Note: the PDK is modified. The flow below ran on ASAP7 with modified .lib files, in which the cells' delays, pin capacitances and power were randomly rescaled. The results are therefore not those of the original ASAP7. The other PDK files (.lef, .gds, wire RC) are unchanged.

File: config.mk
export PLATFORM = asap7
export DESIGN_NAME = bcd_seg_encoder
export DESIGN_NICKNAME = d
export VERILOG_FILES = /design/src/rtl/bcd_seg_encoder.sv
export SDC_FILE = /design/constraint.sdc
export NUM_CORES = 1
export LEC_CHECK = 0
export ABC_AREA = 0
export ABC_CLOCK_PERIOD_IN_PS = 1060
export BUFFER_PORTS_ARGS = -buffer_cell BUFx4_ASAP7_75t_R
export CAP_MARGIN = 20
export CELL_PAD_IN_SITES_DETAIL_PLACEMENT = 1
export CELL_PAD_IN_SITES_GLOBAL_PLACEMENT = 1
export CORE_MARGIN = 1
export CORE_UTILIZATION = 47
export CORNER = WC
export DETAILED_ROUTE_END_ITERATION = 16
export PLACE_DENSITY = 0.92
export SLEW_MARGIN = 25
export SYNTH_ARGS = -nofsm -noshare
export SYNTH_HDL_FRONTEND = slang
export SYNTH_SLANG_ARGS = --single-unit
export TNS_END_PERCENT = 5
export WC_NLDM_LIB_FILES = /design/modified/asap7sc7p5t_AO_RVT_SS_nldm_211120.lib /design/modified/asap7sc7p5t_INVBUF_RVT_SS_nldm_220122.lib /design/modified/asap7sc7p5t_OA_RVT_SS_nldm_211120.lib /design/modified/asap7sc7p5t_SIMPLE_RVT_SS_nldm_211120.lib /design/modified/asap7sc7p5t_SEQ_RVT_SS_nldm_220123.lib
File: constraint.sdc
# times in ps, capacitances in fF
create_clock -name clk -period 1060 [get_ports clk]
set_input_delay 0 -clock clk [delete_from_list [all_inputs] [get_ports clk]]
set_output_delay 0 -clock clk [all_outputs]
set_load 5 [all_outputs]
File: src/rtl/bcd_seg_encoder.sv
// -----------------------------------------------------------------------------
// bcd_seg_encoder
//
// Converts a 10-bit unsigned binary value into three 7-segment digit bytes
// (hundreds, tens, units) for a TM1638 display driver. The conversion uses a
// sequential double-dabble (shift-and-add-3) over 10 cycles. Each digit is
// then decoded to a segment byte, and a one-cycle frame strobe is issued.
//
// Fixed frame timing, counted from the edge that accepts start (edge 0):
//   edges 1..10 : double-dabble iterations (SHIFT)
//   edge  11    : segment bytes loaded (ENCODE -> DONE)
//   edge  12    : return to IDLE; synch2 is high for the following cycle
// If start is held high, a new frame begins every 13 cycles.
//
// Parameters
//   OVF_PATTERN  segment byte shown on all three digits when value > 999
//
// Configuration macro
//   LEADING_ZERO_BLANK_EN  when defined, leading zero digits are driven 8'h00
//                          (the units digit is never blanked)
//
// Ports
//   clk     in   system clock, rising edge
//   rst     in   synchronous active-high reset
//   start   in   conversion request, accepted only in IDLE
//   value   in   [9:0] binary value, captured when start is accepted
//   busy    out  high whenever the FSM is not in IDLE (registered)
//   data1   out  [7:0] hundreds segment byte (bit0=a .. bit6=g, bit7=dp=0)
//   data2   out  [7:0] tens segment byte
//   data3   out  [7:0] units segment byte
//   synch2  out  one-cycle frame-valid strobe (registered)
// -----------------------------------------------------------------------------
module bcd_seg_encoder #(
    parameter logic [7:0] OVF_PATTERN = 8'h40
) (
    input  logic       clk,
    input  logic       rst,
    input  logic       start,
    input  logic [9:0] value,
    output logic       busy,
    output logic [7:0] data1,
    output logic [7:0] data2,
    output logic [7:0] data3,
    output logic       synch2
);

    typedef enum logic [1:0] {
        IDLE   = 2'd0,
        SHIFT  = 2'd1,
        ENCODE = 2'd2,
        DONE   = 2'd3
    } state_t;

    localparam logic [3:0] LAST_ITER = 4'd9;

    state_t      state;
    state_t      state_nxt;

    logic [9:0]  bin_q;     // binary value being shifted out MSB first
    logic [11:0] bcd_q;     // three BCD nibbles: [11:8] hundreds .. [3:0] units
    logic [3:0]  iter_q;    // double-dabble iteration index, 0..9
    logic        ovf_q;     // captured value was above 999

    logic [11:0] bcd_adj;
    logic [11:0] bcd_nxt;
    logic [7:0]  seg_h;
    logic [7:0]  seg_t;
    logic [7:0]  seg_u;

    // Digit to segment byte, active-high, decimal point always off.
    function automatic logic [7:0] seg7(input logic [3:0] d);
        case (d)
            4'd0:    seg7 = 8'h3F;
            4'd1:    seg7 = 8'h06;
            4'd2:    seg7 = 8'h5B;
            4'd3:    seg7 = 8'h4F;
            4'd4:    seg7 = 8'h66;
            4'd5:    seg7 = 8'h6D;
            4'd6:    seg7 = 8'h7D;
            4'd7:    seg7 = 8'h07;
            4'd8:    seg7 = 8'h7F;
            4'd9:    seg7 = 8'h6F;
            default: seg7 = 8'h00;
        endcase
    endfunction

    // Add 3 to a nibble that is 5 or more, so that the following left shift
    // carries into the next decimal digit instead of producing 10..15.
    function automatic logic [3:0] dabble_adj(input logic [3:0] n);
        dabble_adj = (n >= 4'd5) ? n + 4'd3 : n;
    endfunction

    // One double-dabble step: adjust every nibble, then shift in the next
    // binary MSB. For inputs up to 999 the result fits in 12 bits.
    always_comb begin
        bcd_adj = {dabble_adj(bcd_q[11:8]), dabble_adj(bcd_q[7:4]), dabble_adj(bcd_q[3:0])};
        bcd_nxt = {bcd_adj[10:0], bin_q[9]};
    end

    // Segment bytes presented to the output registers at the ENCODE edge.
    always_comb begin
        // NOTE: every output of a combinational block gets a default first so
        // that no path through the branches leaves it unassigned (no latch).
        seg_h = seg7(bcd_q[11:8]);
        seg_t = seg7(bcd_q[7:4]);
        seg_u = seg7(bcd_q[3:0]);
`ifdef LEADING_ZERO_BLANK_EN
        if (bcd_q[11:8] == 4'd0) begin
            seg_h = 8'h00;
            if (bcd_q[7:4] == 4'd0) begin
                seg_t = 8'h00;
            end
        end
`endif
        if (ovf_q) begin
            seg_h = OVF_PATTERN;
            seg_t = OVF_PATTERN;
            seg_u = OVF_PATTERN;
        end
    end

    // Next-state logic.
    always_comb begin
        state_nxt = state;
        case (state)
            IDLE:    if (start) state_nxt = SHIFT;
            SHIFT:   if (iter_q == LAST_ITER) state_nxt = ENCODE;
            ENCODE:  state_nxt = DONE;
            DONE:    state_nxt = IDLE;
            default: state_nxt = IDLE;
        endcase
    end

    // State, datapath and registered outputs.
    always_ff @(posedge clk) begin
        // NOTE: sequential state uses non-blocking assignments so every
        // register samples pre-edge values regardless of statement order.
        if (rst) begin
            state  <= IDLE;
            busy   <= 1'b0;
            synch2 <= 1'b0;
            data1  <= 8'h00;
            data2  <= 8'h00;
            data3  <= 8'h00;
            bin_q  <= '0;
            bcd_q  <= '0;
            iter_q <= '0;
            ovf_q  <= 1'b0;
        end else begin
            state  <= state_nxt;
            busy   <= (state_nxt != IDLE);
            // Strobe follows the DONE cycle, i.e. the cycle after edge 12.
            synch2 <= (state == DONE);

            case (state)
                IDLE: begin
                    if (start) begin
                        bin_q  <= value;
                        bcd_q  <= '0;
                        iter_q <= '0;
                        ovf_q  <= (value > 10'd999);
                    end
                end
                SHIFT: begin
                    bin_q  <= {bin_q[8:0], 1'b0};
                    bcd_q  <= bcd_nxt;
                    iter_q <= iter_q + 4'd1;
                end
                ENCODE: begin
                    data1 <= seg_h;
                    data2 <= seg_t;
                    data3 <= seg_u;
                end
                default: begin
                end
            endcase
        end
    end

endmodule

File: asap7_excerpts/config.mk
# Excerpt of asap7/config.mk
# The design's config.mk overrides what is set with ?=.
export DONT_USE_CELLS          = *x1p*_ASAP7* *xp*_ASAP7*
export DONT_USE_CELLS          += SDF* ICG*
export PLACE_DENSITY ?= 0.60
export MIN_ROUTING_LAYER       ?= M2
export MIN_CLK_ROUTING_LAYER   ?= M4
export MAX_ROUTING_LAYER       ?= M7
File: asap7_excerpts/tech.lef
# Excerpt of asap7/lef/asap7_tech_1x_201209.lef
LAYER M1
  TYPE ROUTING ;
  DIRECTION VERTICAL ;
  PITCH 0.036 ;
  WIDTH 0.018 ;
END M1
LAYER M2
  TYPE ROUTING ;
  DIRECTION HORIZONTAL ;
  WIDTH 0.018 ;
  PITCH 0.045 0.036 ;
END M2
LAYER M3
  TYPE ROUTING ;
  DIRECTION VERTICAL ;
  PITCH 0.036 ;
  WIDTH 0.018 ;
END M3
LAYER M4
  TYPE ROUTING ;
  DIRECTION HORIZONTAL ;
  PITCH 0.048 ;
  WIDTH 0.024 ;
END M4
LAYER M5
  TYPE ROUTING ;
  DIRECTION VERTICAL ;
  PITCH 0.048 ;
  WIDTH 0.024 ;
END M5
LAYER M6
  TYPE ROUTING ;
  DIRECTION HORIZONTAL ;
  PITCH 0.064 ;
  WIDTH 0.032 ;
END M6
LAYER M7
  TYPE ROUTING ;
  DIRECTION VERTICAL ;
  PITCH 0.064 ;
  WIDTH 0.032 ;
  TYPE ROUTING ;
  DIRECTION VERTICAL ;
END M7
# Excerpt of asap7/lef/asap7sc7p5t_28_R_1x_220121a.lef
SITE asap7sc7p5t
  CLASS CORE ;
  SIZE 0.054 BY 0.270 ;
END asap7sc7p5t
File: asap7_excerpts/setRC.tcl
# Excerpt of asap7/setRC.tcl
# Resistance in kohm and capacitance in fF, per um of wire. Final timing uses extracted values instead.
set_layer_rc -layer M2 -resistance 4.62311E-02 -capacitance 1.84542E-01
set_layer_rc -layer M3 -resistance 3.63251E-02 -capacitance 1.53955E-01
set_layer_rc -layer M4 -resistance 2.03083E-02 -capacitance 1.89434E-01
set_layer_rc -layer M5 -resistance 1.93005E-02 -capacitance 1.71593E-01
set_layer_rc -layer M6 -resistance 1.18619E-02 -capacitance 1.76146E-01
set_layer_rc -layer M7 -resistance 1.25311E-02 -capacitance 1.47030E-01
set_wire_rc -signal -resistance 3.23151E-02 -capacitance 1.73323E-01
set_wire_rc -clock -resistance 5.13971E-02 -capacitance 1.44549E-01
File: asap7_excerpts/modified/cells.lib
/* Modified .lib (not the original ASAP7 values) */
/* An excerpt, not the whole library; the values are the modified ones that the flow read. Cells:
   for some kinds of gate, the type with the most instances after synthesis of run 1. Some cells of
   the worst setup path after synthesis of run 1 are included. Some of that path's arcs have their
   delay table, with only the index points near the path's slews and loads. Where several tables fit
   an arc's edges, the slowest sets its delay; tables that set no delay on this path are left out.
   The other tables are samples, cut to their first index points. All files have the units and
   conditions of the first. Other cells, attributes and tables are omitted. */
/* /design/modified/asap7sc7p5t_AO_RVT_SS_nldm_211120.lib (modified) */
library (asap7sc7p5t_AO_RVT_SS_nldm_211120) {
  delay_model : table_lookup;
  capacitive_load_unit (1,ff);
  leakage_power_unit : "1pW";
  time_unit : "1ps";
  voltage_unit : "1V";
  nom_voltage : 0.63;
  lu_table_template (delay_template_7x7_x1) {
    variable_1 : input_net_transition;
    variable_2 : total_output_net_capacitance;
  }
  cell (AOI211x1_ASAP7_75t_R) {
    area : 0.17496;
    leakage_power () {
      value : 1458.93;
    }
    pin (Y) {
      direction : output;
      function : "(!A1 * !B * !C) + (!A2 * !B * !C)";
      timing () {
        related_pin : "A1";
        timing_sense : negative_unate;
        timing_type : combinational;
        cell_rise (delay_template_7x7_x1) {
          index_1 ("5, 10, 20");
          index_2 ("0.72, 1.44");
          values ( \
            "15.712, 21.1978", \
            "16.8255, 22.3158", \
            "18.5953, 24.1198" \
          );
        }
      }
    }
    pin (A1) {
      direction : input;
      capacitance : 0.753124;
    }
    pin (A2) {
      direction : input;
      capacitance : 0.834433;
    }
    pin (B) {
      direction : input;
      capacitance : 0.811915;
    }
    pin (C) {
      direction : input;
      capacitance : 0.895365;
    }
  }
}
/* /design/modified/asap7sc7p5t_INVBUF_RVT_SS_nldm_220122.lib (modified) */
library (asap7sc7p5t_INVBUF_RVT_SS_nldm_211120) {
  lu_table_template (delay_template_7x7_x1) {
    variable_1 : input_net_transition;
    variable_2 : total_output_net_capacitance;
  }
  cell (BUFx2_ASAP7_75t_R) {
    area : 0.0729;
    leakage_power () {
      value : 1320.13;
    }
    pin (Y) {
      direction : output;
      function : "A";
    }
    pin (A) {
      direction : input;
      capacitance : 0.471045;
    }
  }
  cell (BUFx3_ASAP7_75t_R) {
    area : 0.08748;
    pin (Y) {
      direction : output;
      function : "A";
      timing () {
        related_pin : "A";
        timing_sense : positive_unate;
        timing_type : combinational;
        cell_fall (delay_template_7x7_x1) {
          index_1 ("10, 20, 40, 80");
          index_2 ("5.76, 11.52");
          values ( \
            "28.367, 36.361", \
            "31.3043, 39.3049", \
            "36.863, 44.8602", \
            "45.7956, 53.9715" \
          );
        }
      }
    }
    pin (A) {
      direction : input;
      capacitance : 0.546568;
    }
  }
  cell (INVx1_ASAP7_75t_R) {
    area : 0.04374;
    leakage_power () {
      value : 601.084;
    }
    pin (Y) {
      direction : output;
      function : "!A";
    }
    pin (A) {
      direction : input;
      capacitance : 0.781334;
    }
  }
  cell (INVx3_ASAP7_75t_R) {
    area : 0.0729;
    pin (Y) {
      direction : output;
      function : "!A";
      timing () {
        related_pin : "A";
        timing_sense : negative_unate;
        timing_type : combinational;
        cell_fall (delay_template_7x7_x1) {
          index_1 ("40, 80");
          index_2 ("5.76, 11.52, 23.04");
          values ( \
            "39.0755, 54.1478, 81.9469", \
            "53.6604, 74.3988, 105.056" \
          );
        }
      }
    }
    pin (A) {
      direction : input;
      capacitance : 2.21693;
    }
  }
}
/* /design/modified/asap7sc7p5t_OA_RVT_SS_nldm_211120.lib (modified) */
library (asap7sc7p5t_OA_RVT_SS_nldm_211120) {
  lu_table_template (delay_template_7x7_x1) {
    variable_1 : input_net_transition;
    variable_2 : total_output_net_capacitance;
  }
  power_lut_template (power_template_7x7_x1) {
    variable_1 : input_transition_time;
    variable_2 : total_output_net_capacitance;
  }
  cell (OA21x2_ASAP7_75t_R) {
    area : 0.10206;
    leakage_power () {
      value : 1796.89;
    }
    pin (Y) {
      direction : output;
      function : "(A1 * B) + (A2 * B)";
      timing () {
        related_pin : "A2";
        timing_sense : positive_unate;
        timing_type : combinational;
        cell_fall (delay_template_7x7_x1) {
          index_1 ("40, 80");
          index_2 ("1.44, 2.88, 5.76, 11.52");
          values ( \
            "54.8101, 61.0317, 70.9945, 88.8562", \
            "67.0588, 73.5142, 84.0568, 102.015" \
          );
        }
      }
      internal_power () {
        related_pin : "B";
        when : "(!A1 * A2)";
        rise_power (power_template_7x7_x1) {
          index_1 ("5, 10");
          index_2 ("1.44, 2.88, 5.76");
          values ( \
            "0.114253, 0.119272, 0.123948", \
            "0.112654, 0.117496, 0.122253" \
          );
        }
      }
    }
    pin (A1) {
      direction : input;
      capacitance : 0.554045;
    }
    pin (A2) {
      direction : input;
      capacitance : 0.586358;
    }
    pin (B) {
      direction : input;
      capacitance : 0.574137;
    }
  }
}
/* /design/modified/asap7sc7p5t_SIMPLE_RVT_SS_nldm_211120.lib (modified) */
library (asap7sc7p5t_SIMPLE_RVT_SS_nldm_211120) {
  lu_table_template (delay_template_7x7_x1) {
    variable_1 : input_net_transition;
    variable_2 : total_output_net_capacitance;
  }
  power_lut_template (power_template_7x7_x1) {
    variable_1 : input_transition_time;
    variable_2 : total_output_net_capacitance;
  }
  cell (AND2x2_ASAP7_75t_R) {
    area : 0.08748;
    leakage_power () {
      value : 1716.43;
    }
    pin (Y) {
      direction : output;
      function : "(A * B)";
      timing () {
        related_pin : "B";
        timing_sense : positive_unate;
        timing_type : combinational;
        cell_rise (delay_template_7x7_x1) {
          index_1 ("20, 40");
          index_2 ("1.44, 2.88");
          values ( \
            "41.078, 48.1611", \
            "48.9431, 55.9974" \
          );
        }
      }
    }
    pin (A) {
      direction : input;
      capacitance : 0.59517;
    }
    pin (B) {
      direction : input;
      capacitance : 0.652216;
    }
  }
  cell (NAND2x1_ASAP7_75t_R) {
    area : 0.08748;
    leakage_power () {
      value : 1325.87;
    }
    pin (Y) {
      direction : output;
      function : "(!A) + (!B)";
      timing () {
        related_pin : "B";
        timing_sense : negative_unate;
        timing_type : combinational;
        cell_rise (delay_template_7x7_x1) {
          index_1 ("10, 20, 40");
          index_2 ("0.72, 1.44, 2.88");
          values ( \
            "19.5455, 26.4786, 39.7081", \
            "24.5672, 31.2476, 44.6137", \
            "32.3477, 41.1428, 54.9115" \
          );
        }
      }
    }
    pin (A) {
      direction : input;
      capacitance : 1.09138;
    }
    pin (B) {
      direction : input;
      capacitance : 1.09084;
    }
  }
  cell (NOR2x1_ASAP7_75t_R) {
    area : 0.08748;
    leakage_power () {
      value : 1000.87;
    }
    pin (Y) {
      direction : output;
      function : "(!A * !B)";
      timing () {
        related_pin : "A";
        timing_sense : negative_unate;
        timing_type : combinational;
        cell_rise (delay_template_7x7_x1) {
          index_1 ("5, 10, 20");
          index_2 ("0.72, 1.44, 2.88");
          values ( \
            "18.8253, 25.103, 37.5212", \
            "21.0287, 27.3529, 39.8222", \
            "24.843, 31.2144, 43.7596" \
          );
        }
      }
    }
    pin (A) {
      direction : input;
      capacitance : 1.18466;
    }
    pin (B) {
      direction : input;
      capacitance : 1.20412;
    }
  }
  cell (OR3x1_ASAP7_75t_R) {
    area : 0.08748;
    leakage_power () {
      value : 805.166;
    }
    pin (Y) {
      direction : output;
      function : "(A) + (B) + (C)";
      timing () {
        related_pin : "A";
        timing_sense : positive_unate;
        timing_type : combinational;
        cell_rise (delay_template_7x7_x1) {
          index_1 ("5, 10, 20");
          index_2 ("0.72, 1.44");
          values ( \
            "17.9032, 22.4388", \
            "19.5263, 24.0841", \
            "22.7631, 27.2967" \
          );
        }
      }
      internal_power () {
        related_pin : "C";
        rise_power (power_template_7x7_x1) {
          index_1 ("5, 10");
          index_2 ("0.72, 1.44, 2.88");
          values ( \
            "0.116547, 0.120727, 0.124025", \
            "0.114218, 0.118399, 0.121918" \
          );
        }
      }
    }
    pin (A) {
      direction : input;
      capacitance : 0.565654;
    }
    pin (B) {
      direction : input;
      capacitance : 0.52623;
    }
    pin (C) {
      direction : input;
      capacitance : 0.526767;
    }
  }
  cell (TIELOx1_ASAP7_75t_R) {
    area : 0.04374;
    leakage_power () {
      value : 1.07254;
    }
    pin (L) {
      direction : output;
      function : "0";
    }
  }
  cell (XNOR2x2_ASAP7_75t_R) {
    area : 0.16038;
    leakage_power () {
      value : 2459.97;
    }
    pin (Y) {
      direction : output;
      function : "(A * B) + (!A * !B)";
      timing () {
        related_pin : "A";
        timing_sense : negative_unate;
        timing_type : combinational;
        when : "!B";
        cell_fall (delay_template_7x7_x1) {
          index_1 ("40, 80, 160");
          index_2 ("1.44, 2.88");
          values ( \
            "65.2301, 71.065", \
            "74.4822, 80.3546", \
            "88.0543, 93.8727" \
          );
        }
      }
    }
    pin (A) {
      direction : input;
      capacitance : 0.80295;
    }
    pin (B) {
      direction : input;
      capacitance : 0.764324;
    }
  }
}
/* /design/modified/asap7sc7p5t_SEQ_RVT_SS_nldm_220123.lib (modified) */
library (asap7sc7p5t_SEQ_RVT_SS_nldm_220123) {
  lu_table_template (delay_template_7x7) {
    variable_1 : input_net_transition;
    variable_2 : total_output_net_capacitance;
  }
  power_lut_template (passive_power_template_7x1) {
    variable_1 : input_transition_time;
  }
  cell (DFFHQNx1_ASAP7_75t_R) {
    area : 0.2916;
    leakage_power () {
      value : 2046.36;
    }
    pin (QN) {
      direction : output;
      function : "IQN";
      timing () {
        related_pin : "CLK";
        timing_sense : non_unate;
        timing_type : rising_edge;
        cell_rise (delay_template_7x7) {
          index_1 ("5, 10");
          index_2 ("2.88, 5.76");
          values ( \
            "107.747, 133.291", \
            "109.934, 135.474" \
          );
        }
      }
    }
    pin (CLK) {
      direction : input;
      capacitance : 0.410907;
      internal_power () {
        when : "(!D * !QN)";
        fall_power (passive_power_template_7x1) {
          index_1 ("5, 10, 20");
          values ( \
            "0.482893, 0.480643, 0.476259" \
          );
        }
      }
    }
    pin (D) {
      direction : input;
      capacitance : 0.482748;
    }
    ff (IQN,IQNN) {
      clocked_on : "CLK";
      next_state : "!D";
    }
  }
}
(results with the modified .lib)
---- Yosys cells after proc, flatten, opt, wreduce, memory -nomap -nowiden ----
Memory sizes are Yosys's and may differ from the RTL's. A register that Yosys moved wholly into a read port is not among the register bits.
Index checks and enable logic that the tools add are counted.
word-level totals
  ROM bits ................................ 336
  memories kept ........................... 3
  input port bits ......................... 13
  bits in writable memories ............... 0
  output and inout port bits .............. 26
  flip-flop bits (word level) ............. 55
  word-level logic and storage cells ...... 52
  latch bits .............................. 0
operators by class
  order comparisons ....................... 4
  $add $sub $neg .......................... 4
  shift operators ......................... 0
  divide/modulo/power cells ............... 0
  bitwise logic cells ..................... 0
  muxes and demuxes ....................... 21
  equality and inequality tests ........... 5
  reduce and logical (&&, ||, !) cells .... 5
  $mul .................................... 0
memories
  name             depth  width  rd ports  clocked after Yosys merged registers in  write ports  RTL line  source
  (no name shown)  16     7      1         1                                        0            72        case (d)
  (no name shown)  16     7      1         1                                        0            72
  (no name shown)  16     7      1         1                                        0            72
operators with widths
  operator              count
  $mux 4                9
  $mux 8                3
  $pmux 12 s2           1
  $pmux 10 s2           1
  $ge 4x3->1 const B    3
  $mux 12               1
  $gt 10x10->1 const B  1
  $mux 10               1
  $add 4x2->4 const B   2
  $pmux 2 s4            1
  $pmux 4 s2            1
  $add 4x1->4 const B   1
  $eq 2x2->1 const B    2
  $eq 4x4->1 const B    1
  $mux 2                2
  $reduce_and 2->1      2
  $reduce_bool 2->1     2
  $add 3x2->3 const B   1
  $mux 3                1
  $eq 2x1->1 const B    1
  $logic_not 2->1       1
  $ne 2x2->1 const B    1

---- Longest topological paths before layout ----
Gate-level depths: netlist of run 1.
  depth in word-level cells ............... 5
  depth in mapped cells ................... 10
  depth with buffers taken out ............ 7

---- Least setup slack after synthesis of run 1 ----
No wires, ideal clock.
  kind .................................... reg-to-reg
  from .................................... reg state[0]
  to ...................................... reg (tool-made name)
  cell stages (with the launch flop) ...... 8
  buffers on the path ..................... 1
  clock period less this slack ............ 505.3 ps
  arrival time ............................ 470.4 ps
  library setup time ...................... 34.9 ps
  data required time ...................... 1025.1 ps
  slack ................................... 554.7 ps
  path through ............................ DFFHQNx1 > INVx3 > OA21x2 > BUFx3 > OAI22x1 > XNOR2x2 > NAND2x1 > AND2x2
RTL lines
  item                    RTL line  source
  start, declared         56        state_t state;
  start signal, assigned  150       state <= state_nxt;

---- Cells and area after synthesis of run 1, for the excerpt's cell types ----
cells by type
  cell type                      count  total area (µm²)
  DFFHQNx1                       73     21.287
  INVx1                          40     1.750
  OR3x1                          34     2.974
  OA21x2                         29     2.960
  BUFx2                          29     2.114
  NOR2x1                         28     2.449
  NAND2x1                        19     1.662
  AND2x2                         18     1.575
  AOI211x1                       15     2.624
  XNOR2x2                        6      0.962
  BUFx3                          4      0.350
  INVx3                          4      0.292
  TIELOx1                        1      0.044
  types not in the excerpt (27)  106    11.912
  total                          406    52.955

---- Slew, load and delay along the worst setup path after synthesis of run 1 ----
No wires, ideal clock.
start of the path
  kind .................................... reg-to-reg
  launch clock arrival .................... 0.0 ps
arc by arc
  cell type  arc      edge in and out  input transition (ps)  load (fF)  arc delay (ps)
  DFFHQNx1   CLK->QN  rise->rise       0.0                    3.16       108.1
  INVx3      A->Y     rise->fall       75.8                   6.14       53.5
  OA21x2     A2->Y    fall->fall       56.9                   3.28       67.7
  BUFx3      A->Y     fall->fall       32.8                   7.28       37.0
  OAI22x1    A2->Y    fall->rise       25.2                   4.89       57.6
  XNOR2x2    A->Y     rise->fall       111.4                  1.61       80.5
  NAND2x1    B->Y     fall->rise       22.0                   0.65       24.7
  AND2x2     B->Y     rise->rise       32.6                   0.48       41.3
end of the path
  arrival time ............................ 470.4 ps
  data required time ...................... 1025.1 ps
  slack ................................... 554.7 ps

(results with the modified .lib)
==> flow_metrics.py, run 1 <==
metrics = {
    "drt": {
        "postRouteAntennaNets": 0,
        "routed_wl_um": 993,
        "first_pass_iters": 4,
        "num_vias": 3534,
        "drt-initial-drc-count": 120,
        "wl_per_cell_um": 1.913,
        "vias_per_cell": 6.809,
        "route.detailed.drc": 0,
    },
    "grt": {
        "overflow": 0,
        "grt_pass1_wl_um": 1670,
        "globalRouteTotalUtil_pct": 7.949,
        "grt_pass1_vias": 3536,
        "grt_max_degree": 55,
    },
    "sta": {
        "fin_ws_ps": 372.1,
        "tns_ps": 0,
        "rsz0062_at_grt": "false",
        "hold_viol": 0,
        "period_minus_slack_ps": 687.9,
        "whs_ps": 10.09,
        "setup_viol": 0,
        "maxSlewViolCount": 0,
        "worst_pin_slew_ps": 206.7,
        "fmax_mhz": 1454,
        "skew_ps": 6.652,
        "fin_crit_sh_pct": 64.90,
        "relSlewSlack_pct": 35.39,
    },
    "power": {
        "vdd_drop_max_mv": 0.9055,
        "p_total_mw": 0.1269,
        "power-per-cell-area_mw_per_mm2": 2133,
        "leakagePower_nw": 616.5,
    },
    "clocking": {
        "root_buffer": "BUFx2",
        "cts_max_path_buffers": 2,
        "clock_latency_ps": 75,
        "clock_sinks": 73,
        "clk_pin_slew_ps": 42,
        "cts_max_level": 3,
        "cts-resized-gates": 0,
        "cts_inserted_buffers": 9,
        "cts_tree": "built",
    },
    "outcome": {
        "status": "complete, no violations",
    },
    "critical_path": {
        "cp.arrival_ps": 754,
        "crit_required_ps": 1127,
        "critPathKind": "register to register",
        "reg2regPathDepth": 7,
        "rr_startpoint": "state[0]",
        "crit_path_start_kind": "register",
        "rrSetupSlack_ps": 372,
        "cp-end-kind": "register",
        "startpoint": "state[0]",
        "crit_fanout": 12,
    },
    "synthesis": {
        "ys_warn_count": 1,
        "synthCells": 406,
        "ys_seq_area_share_pct": 40.20,
        "avgSynthCellArea_um2": 0.1304,
        "synthesis.area_um2": 52.96,
        "ys_async_sr_fraction_pct": 0,
        "ys_seq_elements": 73,
        "synth.distinct_cells": 40,
        "ys.flop_type": "DFFHQNx1",
    },
    "finish": {
        "postLayoutCoreUtil_pct": 53.40,
        "diodes": 0,
        "multi_input_area_um2": 26.49,
        "num-fill-cells": 753,
        "layout-drive-gt1-share_pct": 37.19,
        "register_area_um2": 21.29,
        "final_cell_mix": "DFFHQNx1, INVx1, BUFx4",
        "area_growth_pct": 12.39,
        "final_common_cell": "DFFHQNx1",
        "final_nets": 449,
    },
    "min_path": {
        "min_path_cells": 3,
        "hp-class": "input pin to register",
        "hold_end": "bin_q[3]",
        "hp-start": "rst",
    },
    "run": {
        "max-cap-violations": 0,
    },
    "placed_design": {
        "place_congestion": 0.5541,
        "dp_hpwl_um": 682.6,
        "numPortBuffers": 35,
        "dp_slack_ps": 387.7,
    },
    "floorplan": {
        "die_width_um": 12.61,
        "rows": 39,
        "io_pins": 39,
        "core-area_um2": 111.5,
        "start_util_pct": 47.51,
        "die_area_um2": 159.1,
        "die_h_um": 12.61,
    },
}
worst max-delay path by stage:
stage / end / slack, ps / cells past startpoint
global placement: register / 396 / 7
floorplan: register / 555 / 7
CTS: register / 376 / 7
detailed placement: register / 388 / 7
finish: register / 372 / 7
global route: register / 346 / 7
through the flow:
| stage | instances | instance area (um^2) |
|---|---|---|
| after floorplan | 408 | 53.04 |
| after global placement | 490 | 56.45 |
| after detailed placement | 490 | 56.45 |
| after CTS | 517 | 59.37 |
| after global routing | 519 | 59.52 |
| final | 519 | 59.52 |
cell type report:
class / count / share of cell area, %
clock buffers: 14 / 3.381
clock inverters: 2 / 0.1715
inverters: 47 / 3.797
multi-input cells: 249 / 44.51
flip-flops and latches: 73 / 35.77
well taps: 78 / 3.822
tie cells: 3 / 0.2205
repair buffers: 53 / 8.329
cell usage after synthesis (10+ instances only):
master / n / area (um^2)
AOI211x1: 15 / 2.624
OA21x2: 29 / 2.960
AO21x1: 15 / 1.312
OR3x1: 34 / 2.974
NAND2x1: 19 / 1.662
BUFx2: 29 / 2.114
AND2x2: 18 / 1.575
AND3x1: 10 / 0.8748
OA211x2: 18 / 2.100
DFFHQNx1: 73 / 21.29
NOR2x1: 28 / 2.449
INVx1: 40 / 1.750
repair_timing:
| item | in CTS | in global routing |
|---|---|---|
| setup buffers | 0 | 0 |
| endpoints found under the hold margin | 11 | 2 |
| hold buffers | 11 | 2 |
metal layers:
metal	wire length (um)	part of all wire, %	global-route usage, %	vias to the layer above
M6	0	0	0	0
M1	-	-	-	1441
M5	28	2.8	2.625	0
M2	388	39	17.44	1897
M4	71	7.2	2.343	35
M7	0	0	0	-
M3	505	51	16.32	161
where the power goes:
group          internal [mW]  leakage (nW)  switching, mW
Combinational        0.00423           458        0.00584
Clock                 0.0244          27.3         0.0210
Sequential            0.0698           131        0.00105
worst max-delay path: stages (launching register included):
cell	delay, ps
DFFHQNx1	182
INVx3	83
OAI21x1	94
BUFx3	62
AO32x1	67
NOR2x1	65
NOR2x1	71
NOR3x1	51
kinds of logic (layout without fill, tap and decap cells):
kind of cell           after synthesis  count (layout)  share of synthesized area [%]
AND/OR/NAND/NOR                    130             130                          22.41
buffers and inverters               83             116                          9.692
other                                1               3                        0.08260
XOR/XNOR                             7               7                          2.120
flip-flops                          73              73                          40.20
AO/OA/AOI/OAI                      112             112                          25.50
(Power assumes the default switching activity.)
==> inputs of run 2 (changes only) <==
ABC_AREA = 1   (was 0)
ABC_CLOCK_PERIOD_IN_PS = 680   (was 1060)
clock period = 680 ps   (was 1060 ps; I/O delays follow)
(results with the modified .lib)
==> run 2 against run 1 <==
Compared with the run above:
- global-route usage is 0.090 points lower
- critical path depth is 2 higher
- via count is 1.4% lower
- maximum frequency is 22% higher
- combinational power is 80% higher
- synthesized cell count is 3.0% lower
- non-clock buffer count is 19 higher
- first-iteration DRC count is 67% lower
- clock skew is 0.81 ps higher
- die area is 2.0% lower
- cell count is 2.7% higher
- largest power group unchanged
- highest routed layer unchanged
==> flow_metrics.py, run 2 <==
metrics = {
    "critical_path": {
        "cp.arrival_ps": 609,
        "critPathKind": "register to register",
        "crit_path_start_kind": "register",
        "crit_required_ps": 726,
        "cpMaxStageDelayCell": "DFFHQNx1",
        "crit_fanout": 10,
        "path_delay_family": "compound AO/OA/AOI/OAI gates",
        "max_stage_delay_ps": 142,
        "cp.buffers_inverters": 3,
        "worstPathCellList": "INVx3 -> NOR2x2 -> INVx4 -> AO21x1 -> AOI21x1 -> INVx2 -> AOI21x1 -> AOI21x1 -> OAI21x1",
        "cp-end-kind": "register",
        "crit_top_cell": "AOI21x1",
    },
    "synthesis": {
        "ys.flop_type": "DFFHQNx1",
        "synthesis.area_um2": 51.72,
        "yosys.area.top_type_share_pct": 41.16,
        "synth.distinct_cells": 31,
        "ys_seq_area_share_pct": 41.16,
        "ys_async_sr_fraction_pct": 0,
        "ys_seq_elements": 73,
        "synthCells": 394,
        "synth_common_cells": "DFFHQNx1, AO21x1, INVx1, AOI21x1",
        "ys_warn_count": 1,
        "synthTopCellsByArea": "DFFHQNx1, AO21x1, AOI21x1",
        "synth_largest_area_cell": "DFFHQNx1",
        "avgSynthCellArea_um2": 0.1313,
        "yosysMostFrequentCell": "DFFHQNx1",
    },
    "grt": {
        "grt_pass1_vias": 3456,
        "globalRouteTotalUtil_pct": 7.859,
        "grt_max_degree": 41,
        "grt_pass1_wl_um": 1564,
        "overflow": 0,
    },
    "clocking": {
        "clk_pin_slew_ps": 44,
        "cts_tree": "built",
        "cts-resized-gates": 0,
        "cts_setup_buffers": 0,
        "postCtsHoldBufs": 31,
        "clock_sinks": 73,
        "root_buffer": "BUFx2",
        "clock_latency_ps": 76,
        "cts_inserted_buffers": 9,
        "cts_max_path_buffers": 2,
        "cts_max_level": 3,
    },
    "run": {
        "max-cap-violations": 0,
    },
    "drt": {
        "route.m4.wl_um": 77,
        "num_vias": 3483,
        "drt-initial-drc-count": 40,
        "first_pass_iters": 2,
        "wl_m2_um": 342,
        "wl_per_cell_um": 1.756,
        "route.detailed.drc": 0,
        "wl_m3_um": 490,
        "routed_wl_um": 936,
        "vias_per_cell": 6.535,
        "postRouteAntennaNets": 0,
    },
    "finish": {
        "final_nets": 465,
        "diodes": 0,
        "final_common_cell": "DFFHQNx1",
        "area_growth_pct": 15.17,
        "layout-drive-gt1-share_pct": 36.32,
        "final_cells": 533,
        "final_cell_mix": "DFFHQNx1, AO21x1, INVx1",
    },
    "floorplan": {
        "start_util_pct": 48.36,
        "die_h_um": 12.49,
        "core-area_um2": 106.9,
        "die_area_um2": 156.0,
        "io_pins": 39,
        "rows": 38,
        "die_width_um": 12.49,
    },
    "power": {
        "leakagePower_nw": 639.8,
        "power-per-cell-area_mw_per_mm2": 3055,
        "vdd_drop_max_mv": 1.229,
    },
    "min_path": {
        "hp-class": "input pin to register",
    },
    "sta": {
        "tns_ps": 0,
        "rsz0062_at_grt": "false",
        "relSlewSlack_pct": 36.16,
        "skew_ps": 7.464,
        "fin_crit_sh_pct": 82.66,
        "maxSlewViolCount": 0,
        "hold_viol": 0,
        "period_minus_slack_ps": 562.1,
        "worst_pin_slew_ps": 204.3,
        "setup_viol": 0,
        "fmax_mhz": 1779,
    },
    "placed_design": {
        "numPortBuffers": 35,
        "place_congestion": 0.5384,
        "dp.cells": 486,
        "dp_hpwl_um": 657.9,
    },
    "outcome": {
        "status": "complete, no violations",
    },
}
run 2: changes by cell type after synthesis, sizes merged, moves of 7 or more:
cell	previous run	this run
AO21	16	51
AOI21	4	26
OR3	34	15
OA21	29	11
NOR2	28	12
OAI21	9	25
AOI211	15	0
AND2	18	5
BUF	36	27
AOI221	1	9
INV	47	54
NAND2	21	28
run 2: tightest hold or removal path, cell delays in order:
cell and delay (ps):
BUFx2 18, BUFx4 30, BUFx2 23, NAND2x1 24, AOI221x1 22
run 2: final timing paths:
path / from / to / slack, ps / cells past startpoint
max reg2reg: state[1] / register / 118 / 9
min reg2reg: bin_q[5] / bin_q[5] / 102 / 1
min: value[7] / bin_q[7] / 11 / 5
max: state[1] / register / 118 / 9
run 2: power by group:
group | internal (mW) | switching, mW
clock network | 0.0191 | 0.0330
logic | 0.00763 | 0.0108
registers | 0.109 | 0.00163
total | 0.136 | 0.0454
run 2: area by class of cell:
cell class / count / area (um^2)
clock buffers: 12 / 1.137
clock inverters: 4 / 0.2333
fillers: 747 / 47.37
inverters: 54 / 2.566
multi-input cells: 239 / 25.63
flip-flops and latches: 73 / 21.29
well taps: 76 / 2.216
tie cells: 3 / 0.1312
repair buffers: 72 / 6.357
run 2: cell families after synthesis:
logic type             Yosys count  synth area share [%]
flip-flops                      73                 41.16
AND/OR/NAND/NOR                 79                 14.35
XOR/XNOR                         7                 2.171
other                            1               0.08458
AO/OA/AOI/OAI                  153                 33.04
buffers and inverters           81                 9.191
run 2: metrics by stage:
| stage | total power [mW] | util (%) | setup slack [ps] | area (um^2) | hold WS [ps] |
|---|---|---|---|---|---|
| floorplan | 0.1288 | - | 175.6 | 51.80 | 20.02 |
| global placement | 0.1314 | 52.30 | 140.9 | 55.93 | 55.82 |
| detailed placement | 0.1317 | 52.30 | 123.5 | 55.93 | 55.72 |
| CTS | 0.1828 | 55.70 | 113.9 | 59.56 | 6.557 |
| global route | 0.1873 | 55.70 | 86.79 | 59.56 | 3.535 |
| finish | 0.1820 | 55.70 | 117.9 | 59.56 | 11.49 |
run 2: layer usage:
layer,track usage [%],vias to the layer above,part of all wire (%)
M7,0,-,0
M4,3.037,28,8.2
M3,16.84,134,52
M6,0,0,0
M2,15.63,1877,37
M1,-,1444,-
M5,2.680,0,2.8
==> inputs of run 3 (changes only) <==
ABC_AREA = 0   (was 1)
ABC_CLOCK_PERIOD_IN_PS = 565   (was 680)
clock period = 565 ps   (was 680 ps; I/O delays follow)
(results with the modified .lib)
==> run 3 against run 2 <==
Compared with the run above:
- maximum frequency is 5.9% higher
- power is 17% higher
- cell count is 0.19% lower
- worst hold slack worse by 2.0 ps
- non-clock buffer count is 6 lower
- clock-buffer cell count stayed put
- worst setup slack worse by 84 ps
- largest power group unchanged
- highest routed layer unchanged
==> flow_metrics.py, run 3 (synthesis gave the netlist of run 1 again) <==
metrics = {
    "finish": {
        "final_cell_mix": "DFFHQNx1, INVx1, BUFx4",
        "final_cells": 532,
        "final_area_um2": 59.84,
        "diodes": 0,
        "final_nets": 462,
        "final_common_cell": "DFFHQNx1",
        "area_growth_pct": 12.99,
        "layout-drive-gt1-share_pct": 38.33,
    },
    "power": {
        "power-per-cell-area_mw_per_mm2": 3563,
        "vdd_drop_max_mv": 1.540,
        "leakagePower_nw": 621.9,
        "p_total_mw": 0.2132,
    },
    "clocking": {
        "clock_latency_ps": 74,
        "cts_max_level": 3,
        "cts_max_path_buffers": 2,
        "clock_sinks": 73,
        "root_buffer": "BUFx2",
        "cts_tree": "built",
        "clk_pin_slew_ps": 40,
        "cts_inserted_buffers": 9,
    },
    "sta": {
        "fin_ws_ps": 34.41,
        "tns_ps": 0,
        "hold_viol": 0,
        "fin_crit_sh_pct": 93.91,
        "relSlewSlack_pct": 40.56,
        "skew_ps": 6.282,
        "fmax_mhz": 1885,
        "period_minus_slack_ps": 530.6,
        "rsz0062_at_grt": "false",
        "maxSlewViolCount": 0,
        "worst_pin_slew_ps": 190.2,
        "setup_viol": 0,
    },
    "grt": {
        "overflow": 0,
        "grt_util_m4_pct": 2.541,
        "gr-max-usage-layer": "M2",
        "grt_pass1_wl_um": 1669,
        "grt_max_degree": 37,
        "grt_pass1_vias": 3593,
        "gr-usage-m3_pct": 16.32,
        "gr-usage-m2_pct": 17.32,
        "globalRouteTotalUtil_pct": 7.955,
    },
    "min_path": {
        "hp-start": "rst",
        "hp-class": "input pin to register",
    },
    "critical_path": {
        "cp-end-kind": "register",
        "crit_fanout": 6,
        "cp.arrival_ps": 580,
        "rr_startpoint": "bcd_q[0]",
        "crit_path_start_kind": "register",
        "startpoint": "bcd_q[0]",
        "crit_required_ps": 615,
        "critPathKind": "register to register",
    },
    "placed_design": {
        "dp.cells": 502,
        "place_congestion": 0.5577,
        "dp_slack_ps": 43.60,
        "numPortBuffers": 35,
        "dp_hpwl_um": 695,
        "placed_area_um2": 57.50,
    },
    "floorplan": {
        "die_width_um": 12.61,
        "core-area_um2": 111.5,
        "die_h_um": 12.61,
        "die_area_um2": 159.1,
        "rows": 39,
        "start_util_pct": 47.51,
        "io_pins": 39,
    },
    "drt": {
        "first_pass_iters": 3,
        "wl_per_cell_um": 1.872,
        "drt-initial-drc-count": 106,
        "num_vias": 3583,
        "vias_per_cell": 6.735,
        "route.detailed.drc": 0,
        "postRouteAntennaNets": 0,
        "routed_wl_um": 996,
    },
    "outcome": {
        "status": "complete, no violations",
    },
    "run": {
        "max-cap-violations": 0,
    },
}
[run 3: power by group]
group / switching, mW / internal (mW) / leakage (nW) / total, mW
Combinational: 0.0116 / 0.00836 / 477 / 0.0205
Clock: 0.0374 / 0.0226 / 13.7 / 0.0600
Sequential: 0.00158 / 0.131 / 131 / 0.133
Total: 0.0506 / 0.162 / 622 / 0.213
[run 3: worst paths after layout]
path,slack (ps),endpoint,depth (start not counted)
max,34,register,7
min reg2reg,92,bin_q[3],1
min,10,data2[6],3
max reg2reg,34,register,7
[run 3: critical path, cell delays in order, from the launching register on]
cell      delay (ps)
DFFHQNx1         136
INVx1             65
OR5x1             65
OA211x2           78
OR2x6             48
INVx5             22
OR5x1             36
AND3x2            54
[run 3: area by class of cell]
type                       instances  area (um^2)
inverter                          47        2.260
tie                                3       0.1312
tap                               78        2.274
multi-input combinational        249        26.49
timing repair buffer              66        6.080
fill                             779        51.61
clock buffer                      12        1.137
clock inverter                     4       0.1750
sequential                        73        21.29
[run 3: metal layers]
metal,wire length [um],part of all wire (%)
M3,505,51
M4,62,6.2
M5,27,2.7
M6,0,0
M2,401,40
M7,0,0
[run 3: repair_timing]
action,4_1_cts,5_1_grt
resized for setup,0,0
endpoints found under the hold margin,12,5
hold buffers,9,5
setup buffers,0,0
setup endpoints to repair,0,0
[run 3: per-stage QoR]
stage / utilization, % / hold slack, ps
after global routing: 53.69 / 5.067
after floorplan: - / 36.58
after global placement: 51.60 / 66.92
after detailed placement: 51.60 / 67.18
after CTS: 53.36 / 0.1033
final: 53.69 / 9.524
